`src/rtl/stream_pkg.sv`:
```
// Shared stream definitions used by the merger and the downstream router.
// Source indices, output-register states and the default beat layout.
package stream_pkg;

    localparam logic SRC0 = 1'b0;
    localparam logic SRC1 = 1'b1;

    localparam int IDENTITY_W = 2;
    localparam int STREAM_W   = 32;

    typedef enum logic {
        EMPTY = 1'b0,
        FULL  = 1'b1
    } state_t;

    // Identity carries the prepended source index as its MSB.
    typedef struct packed {
        logic [IDENTITY_W:0]   identity;
        logic [STREAM_W-1:0]   stream;
    } beat_t;

endpackage

```
`src/rtl/rr_arbiter2.sv`:
```
// Two-request round-robin arbiter; the priority pointer moves past the
// winner only when the caller reports that the grant was consumed.
module rr_arbiter2
    import stream_pkg::*;
(
    input  logic clock,
    input  logic reset,
    input  logic request_0,
    input  logic request_1,
    input  logic advance,
    output logic grant,
    output logic grant_valid
);

    logic prio;

    always_comb begin
        grant_valid = request_0 | request_1;
        if (request_0 && request_1) begin
            grant = prio;
        end else if (request_1) begin
            grant = SRC1;
        end else begin
            grant = SRC0;
        end
    end

    always_ff @(posedge clock) begin
        if (reset) begin
            prio <= SRC0;
        end else if (advance) begin
            prio <= ~grant;
        end
    end

endmodule

```
`src/rtl/stream_merge.sv`:
```
// 2-to-1 round-robin AXI-stream merger with a registered output stage;
// the winning source index is prepended as the identity MSB.
module stream_merge
    import stream_pkg::*;
#(
    parameter int identity_width = 2,
    parameter int stream_width   = 32
) (
    input  logic                      clock,
    input  logic                      reset,
    output logic                      axi_s_0_ready,
    input  logic                      axi_s_0_valid,
    input  logic [identity_width-1:0] axi_s_0_identity,
    input  logic [stream_width-1:0]   axi_s_0_stream,
    output logic                      axi_s_1_ready,
    input  logic                      axi_s_1_valid,
    input  logic [identity_width-1:0] axi_s_1_identity,
    input  logic [stream_width-1:0]   axi_s_1_stream,
    input  logic                      axi_m_ready,
    output logic                      axi_m_valid,
    output logic [identity_width:0]   axi_m_identity,
    output logic [stream_width-1:0]   axi_m_stream
);

    state_t state;
    logic   grant;
    logic   grant_valid;
    logic   can_load;
    logic   accept_0;
    logic   accept_1;
    logic   accept;

    rr_arbiter2 u_arbiter (
        .clock       (clock),
        .reset       (reset),
        .request_0   (axi_s_0_valid),
        .request_1   (axi_s_1_valid),
        .advance     (accept),
        .grant       (grant),
        .grant_valid (grant_valid)
    );

    // Register can take a new beat when empty or draining this cycle.
    always_comb begin
        can_load      = (state == EMPTY) || axi_m_ready;
        axi_s_0_ready = !reset && grant_valid && (grant == SRC0) && can_load;
        axi_s_1_ready = !reset && grant_valid && (grant == SRC1) && can_load;
        accept_0      = axi_s_0_valid && axi_s_0_ready;
        accept_1      = axi_s_1_valid && axi_s_1_ready;
        accept        = accept_0 || accept_1;
    end

    always_ff @(posedge clock) begin
        if (reset) begin
            state          <= EMPTY;
            axi_m_identity <= '0;
            axi_m_stream   <= '0;
        end else if (accept_0) begin
            state          <= FULL;
            axi_m_identity <= {SRC0, axi_s_0_identity};
            axi_m_stream   <= axi_s_0_stream;
        end else if (accept_1) begin
            state          <= FULL;
            axi_m_identity <= {SRC1, axi_s_1_identity};
            axi_m_stream   <= axi_s_1_stream;
        end else if (state == FULL && axi_m_ready) begin
            state          <= EMPTY;
        end
    end

    assign axi_m_valid = (state == FULL);

endmodule

```
`config.mk`:
```
export PLATFORM = ihp-sg13g2
export DESIGN_NAME = stream_merge
export DESIGN_NICKNAME = d
export VERILOG_FILES = /design/src/rtl/stream_pkg.sv /design/src/rtl/rr_arbiter2.sv /design/src/rtl/stream_merge.sv
export SDC_FILE = /design/constraint.sdc
export NUM_CORES = 1
export LEC_CHECK = 0
export BUFFER_PORTS_ARGS = -buffer_cell sg13g2_buf_2
export CORE_MARGIN = 22
export CORE_UTILIZATION = 43
export DETAILED_ROUTE_END_ITERATION = 6
export PLACE_DENSITY = 0.89
export SYNTH_ARGS = -nofsm -noshare
export SYNTH_HDL_FRONTEND = slang
export SYNTH_SLANG_ARGS = --single-unit
```
`constraint.sdc`:
```
create_clock -name clock -period 1.09 [get_ports clock]
set_clock_uncertainty 0.15 [all_clocks]
set_input_delay 0.2725 -clock clock [delete_from_list [all_inputs] [get_ports clock]]
set_output_delay 0.2725 -clock clock [all_outputs]
set_load 0.05 [all_outputs]
```
* Word level (Yosys, flattened, before mapping)
Index checks and enable logic that the tools add are counted.
W data, S select, Z words.
** Word-level totals
- Register bits after elaboration :: 37
- Bits in latches :: 0
- Bits in writable memories :: 0
- Bits in read-only memories :: 0
- Bits of input ports :: 73
- Output and inout bits :: 38
- Memories :: 0
** Operators by class
- $add $sub $neg :: 0
- Multipliers :: 0
- Div/mod/pow operators :: 0
- Order comparisons :: 0
- Equal/unequal tests :: 0
- Shifts and indexed selects :: 0
- Mux-type cells :: 9
- Bitwise logic cells :: 3
- Reduce and logical (&&, ||, !) cells :: 15
** Operators by type and width (count)
- $mux W32 :: 2
- $logic_and A1 B1 Y1 :: 9
- $mux W1 :: 5
- $mux W2 :: 2
- $reduce_bool A3 Y1 :: 1
- $logic_or A1 B1 Y1 :: 2
- $not A1 Y1 :: 2
- $reduce_bool A2 Y1 :: 1
- $reduce_or A2 Y1 :: 1
- $logic_not A1 Y1 :: 1
- $or A1 B1 Y1 :: 1

* Longest topological paths before layout
Gate-level depths: netlist of the first run.
- Word-level depth :: 7
- Depth in mapped cells :: 6

* Cells and area by module
A second synthesis of the first run with hierarchy kept.
** Second synthesis, totals
- Cell total of the unflattened synthesis :: 217
- Area total of the unflattened synthesis :: 3708.6 um2
** Modules (own cells, without submodules)
- stream_merge :: times used 1, cells each 208, area an instance 3590.7 um2, sequential area each 1763.6 um2
- rr_arbiter2 :: times used 1, cells each 9, area an instance 117.9 um2, sequential area each 49.0 um2

* Worst setup path before layout of the first run
OpenSTA, ideal clock, no wires.
- Path type :: register -> output
- From :: reg state, in the netlist axi_m_valid
- To :: out axi_s_1_ready
- Arrival :: 1.070 ns
- Required time :: 0.667 ns
- Slack :: -0.403 ns
- Cell stages (with the launch flop) :: 5
- Buffers on the path :: 1
- Cells stage by stage :: dfrbpq_1 > nor2b_2 > or3_2 > buf_1 > nor2_1
** Between the ends
- Cells in the longest elaborated chain, start to end :: 3
** RTL lines
- start, declared :: line stream_merge.sv:25 : state_t state;
- start signal, assigned :: line stream_merge.sv:55 : state <= EMPTY;
- start signal, assigned :: line stream_merge.sv:59 : state <= FULL;
- start signal, assigned :: line stream_merge.sv:63 : state <= FULL;
- $not A1 Y1 :: line stream_merge.sv:45 : can_load = (state == EMPTY) || axi_m_ready;
- $logic_or A1 B1 Y1 :: line stream_merge.sv:45
- $logic_and A1 B1 Y1 :: line stream_merge.sv:47 : axi_s_1_ready = !reset && grant_valid && (grant == SRC1) && can_load;
- end, declared :: line stream_merge.sv:15 : output logic axi_s_1_ready,
No other way between the ends.

* Final worst setup path of the first run
Ends and elaborated chain as after synthesis.

==> results.cfg, run 1 <==
[status]
status = complete, but fails checks
violations = setup timing

[cts]
cts_buffers = 9
cts_hold_buf = 0
clk_latency_ps = 220
clockBufferDepth = 2
path_clk_slew_ps = 40
tritoncts = done
cts_root_buffer = buf_4
clock-sinks = 37
cts_max_level = 3

[timing]
post-route-period-util_pct = 121
hold_viol = 0
period_minus_slack_ps = 1320
worstMarginPinSlew_ps = 179
clock.fmax_mhz = 757
max_slew_margin_pct = 92.9
slew_viol_final = 0
fin_tns_setup_ps = -1170
rsz0062_at_grt = yes
fin_ws_ps = -230
drv_fanout = 0
setup_viol = 21

[placement]
dp_slack_ps = -175
placed_cells = 337
placed_cell_area_sq_um = 5170
port_buffers = 110
place_congestion = 0.556
dp_hpwl_um = 7510

[global_route]
grt_max_degree = 9
grtUsageTotal_pct = 6.84
globalRouteOverflowTotal = 0
grt_pass1_wl_um = 13400
grt_pass1_vias = 1945
antenna_found_initial = 0

[job]
maxCapViolCount = 0

[layout]
drive_gt1_share_pct = 42.5
final_area_sq_um = 5690
seqCellArea_sq_um = 1820
multi_input_area_sq_um = 1690
layout.cells.non_filler = 367
fillers = 404
areaGrowthSynthToFinish_pct = 55.0
nets = 435
antenna_cells = 0

[synth]
post_synth_instance_area_sq_um = 3670
syn_area_per_cell_sq_um = 21.6
syn_inst = 170
synth.ff_latch_count = 37
yosysSeqAreaShare_pct = 49.4
yosys.cell_types.count = 19
synthFlopType = dfrbpq_1
ys_warn_count = 1

[die]
die_h_um = 136
rows = 24
io_pins = 111
initial_utilization_pct = 43.9
die_w_um = 136
fp.dieArea_sq_um = 18600
tap_cells = 0
coreArea_sq_um = 8360

[route]
ant_nets = 0
finalWirelength_um = 9250
vias_per_cell = 4.68
route.detailed.drc = 0
drt_pass1_iterations = 4
num_vias = 1719
drtIter0Drc = 88
avgRoutedWirePerCell_um = 25.2

[setup_path]
cp-start-kind = register
critPathArrivalTime_ps = 900
endpoint_kind = output port
critPathKind = reg -> out
cp_max_fo = 3
required_ps = 670

[pwr]
totalPowerFinal_mw = 3.65
p_leak_nw = 215
powerDensity_nw_per_um2 = 641
ir_drop_mv = 5.57

[min_path]
hp-class = in -> reg
through the flow:
step	hold WS [ps]	utilization [%]
final	81.0	68.1
after global routing	69.1	68.1
after CTS	65.3	66.2
after detailed placement	151	61.8
after global placement	148	61.8
after floorplan	161	-
cell type report:
cell class                 instances  area share [%]
sequential                        37            31.9
timing repair buffer             157            30.4
multi-input combinational        118            29.7
tie                               37            4.72
clock buffer                      13            2.80
clock inverter                     3           0.287
inverter                           2           0.191
cells by family (layout without fill, tap and decap cells):
family / count (synthesis) / in the layout / share of synthesized area, %
AO/OA/AOI/OAI: 7 / 7 / 2.03
buffers and inverters: 14 / 175 / 4.79
flip-flops: 37 / 37 / 49.4
multiplexers: 64 / 64 / 31.8
other: 1 / 37 / 0.198
AND/OR/NAND/NOR: 47 / 47 / 11.9
cell usage in the layout (no fill, tap or decap), types with 3 or more instances in the layout:
cell / count
buf_8: 11
nor2b_1: 32
dfrbpq_1: 35
nand2_1: 3
buf_2: 117
inv_1: 5
a21oi_1: 4
buf_1: 27
tiehi: 37
mux2_2: 3
mux2_1: 61
buf_4: 10
buf_16: 5
synth_stat cells (3+ instances only):
library cell	instances	area, sq um
nor2_1	4	29.0
buf_1	5	36.3
a21oi_1	4	36.3
buf_8	3	70.8
mux2_2	3	59.9
buf_4	4	58.1
mux2_1	61	1110
dfrbpq_1	37	1810
nor2b_1	32	290
nand2_1	4	29.0
final timing paths:
path | from | endpoint | slack, ps | depth (start not counted)
max | axi_m_valid | axi_s_1_ready | -230 | 4
min | axi_s_0_stream[28] | axi_m_stream[28] | 80 | 3
max reg2reg | axi_m_valid | u_arbiter.prio | -210 | 10
min reg2reg | axi_m_stream[28] | axi_m_stream[28] | 150 | 2
report_power, final:
| part | internal, mW | switching (mW) |
|---|---|---|
| Clock | 0.352 | 0.330 |
| Sequential | 2.00 | 0.0401 |
| Combinational | 0.471 | 0.453 |
| Total | 2.82 | 0.823 |
registers in the layout (all words and copies together), names as in the netlist:
| signal | cells |
|---|---|
| axi_m_stream | 32 |
| axi_m_identity | 3 |
| axi_m_valid | 1 |
| u_arbiter.prio | 1 |
worst max-delay path, cell delays in order, from the launching register on:
cell and delay [ps]:
dfrbpq_2 190, nor2b_2 90, or3_2 200, nor2_2 90
buf_8 100
routing by layer:
| layer | global-route usage (%) | vias to the layer above | share of wire (%) | wire, um |
|---|---|---|---|---|
| Metal5 | 0 | - | 0 | 0 |
| Metal4 | 0 | 0 | 0.84 | 78 |
| Metal3 | 10.6 | 14 | 43 | 3960 |
| Metal2 | 17.7 | 740 | 56 | 5210 |
| Metal1 | - | 965 | - | - |
what timing repair did:
item                       CTS  global route
setup buffers               12             3
setup endpoints to repair   29            38
resized for setup           13            16
pin swaps                    3             4
gates cloned                 0             0
Power figures use the tool's default switching activity.
==> run 2, diff against run 1 <==
--- a/config.mk
+++ b/config.mk
@@ -7,9 +7,11 @@
 export LEC_CHECK = 0
 export BUFFER_PORTS_ARGS = -buffer_cell sg13g2_buf_2
 export CORE_MARGIN = 22
-export CORE_UTILIZATION = 43
+export CORE_UTILIZATION = 44
+export CTS_BUF_LIST = sg13g2_buf_2 sg13g2_buf_4 sg13g2_buf_8
 export DETAILED_ROUTE_END_ITERATION = 6
-export PLACE_DENSITY = 0.89
+export PLACE_DENSITY = 0.9
+export RECOVER_POWER = 25
 export SYNTH_ARGS = -nofsm -noshare
 export SYNTH_HDL_FRONTEND = slang
 export SYNTH_SLANG_ARGS = --single-unit
==> run 2 against run 1 <==
Against the previous run:
- the run still ends with setup timing unresolved
- combinational power hardly changed
- wire length is 4.2% higher
- die area decreased by 1.5%
- worst hold slack better by 3.3 ps
- critical path depth is the same
- non-clock buffer count decreased by 8
- largest power group unchanged
- critical endpoint unchanged
- largest cell class unchanged
- design area fell by 0.76%
- global-route usage up 0.18 points
- count of clock-buffer cells in the layout is the same
- critical path type unchanged
- core utilization grew 3.2 points
- final cell count down 2.2%
==> results.cfg, run 2 (synthesized netlist as in run 1, its figures left out) <==
[status]
status = complete, but fails checks
violations = setup timing

[cts]
path_clk_slew_ps = 40
cts_buffers = 9
cts_max_level = 3
clockBufferDepth = 2
cts_root_buffer = buf_4
clock-sinks = 37
cts_hold_buf = 0
tritoncts = done
clk_latency_ps = 220

[layout]
seqCellArea_sq_um = 1820
final_util_pct = 71.3
multi_input_area_sq_um = 1690
layout.cells.most_common_list = buf_2 (114), mux2_1 (61), tiehi (37)
largest_reg_flops = 32
final_common_cell = buf_2
top_register = axi_m_stream
nets = 427
top_regs = axi_m_stream (32), axi_m_identity (3)
drive_gt1_share_pct = 43.5
fillers = 357
areaGrowthSynthToFinish_pct = 53.9
antenna_cells = 0

[timing]
drv_fanout = 0
fin_ws_ps = -241
rsz0062_at_grt = yes
hold_viol = 0
slew_viol_final = 0
clock.fmax_mhz = 751
worstMarginPinSlew_ps = 174
period_minus_slack_ps = 1330
setup_viol = 34
max_slew_margin_pct = 93.0
post-route-period-util_pct = 122
fin_tns_setup_ps = -1890

[global_route]
grt_max_degree = 9
globalRouteOverflowTotal = 0
antenna_found_initial = 0
grtUsageTotal_pct = 7.02
grt_pass1_wl_um = 13400
grt_pass1_vias = 1879

[die]
initial_utilization_pct = 46.3
die_h_um = 135
io_pins = 111
tap_cells = 0
die_w_um = 135
rows = 23
coreArea_sq_um = 7930
fp.dieArea_sq_um = 18300

[route]
dr_wl_metal3_um = 4070
finalWirelength_um = 9640
avgRoutedWirePerCell_um = 26.9
drt_pass1_iterations = 4
wl_metal4_um = 123
ant_nets = 0
vias_per_cell = 4.95
num_vias = 1778
drtIter0Drc = 76
routed.top_layer = Metal4
wl_metal2_um = 5450
route.detailed.drc = 0

[placement]
place_congestion = 0.572
dp_slack_ps = -204
port_buffers = 110
dp_hpwl_um = 7700

[pwr]
powerDensity_nw_per_um2 = 650
p_leak_nw = 193
ir_drop_mv = 3.10

[job]
maxCapViolCount = 0

[setup_path]
critPathKind = reg -> out
reg2reg_slack_ps = -70
critPathArrivalTime_ps = 910
endpoint_kind = output port
cp-start-kind = register
required_ps = 670
cp_max_fo = 3

[min_path]
hp-class = in -> reg
-- run 2: final cells by class --
class,instances,area share (%)
Multi-Input combinational cell,118,30.0
Tie cell,37,4.75
Inverter,2,0.193
Clock buffer,13,2.95
Timing Repair Buffer,149,29.7
Clock inverter,3,0.289
Sequential cell,37,32.1
-- run 2: metal layers --
layer	GRT usage (%)	vias up
Metal1	-	951
Metal2	18.4	807
Metal3	10.7	20
Metal4	0	0
Metal5	0	-
-- run 2: final timing paths --
kind	from	cells after the start	endpoint
setup / recovery	axi_m_valid	4	axi_s_1_ready
hold / removal	axi_s_0_stream[28]	3	axi_m_stream[28]
setup reg to reg	u_arbiter.prio	7	axi_m_stream[9]
hold reg to reg	axi_m_identity[1]	2	axi_m_identity[1]
-- run 2: worst max-delay path: stages (launching register included) --
cell      delay (ps)
dfrbpq_2         190
nor2b_2           80
or3_2            200
nor2_2           100
buf_8            110
-- run 2: timing repair --
item / CTS / global route
gates resized for setup: 9 / 18
setup buffers: 5 / 8
pin swaps: 3 / 7
endpoints found under the setup margin: 27 / 35
-- run 2: report_power, final --
group / internal (mW) / switching [mW]
logic: 0.468 / 0.457
registers: 2.00 / 0.0405
clock network: 0.380 / 0.326
-- run 2: per-stage QoR --
step | power, mW | cells | hold WS (ps) | instance area (sq um)
floorplan | 2.62 | 206 | 161 | 3960
detailed placement | 2.91 | 330 | 151 | 5140
finish | 3.67 | 359 | 84.3 | 5650
CTS | 3.63 | 351 | 71.1 | 5420
global route | 3.82 | 359 | 68.4 | 5650
global placement | 2.89 | 330 | 147 | 5140
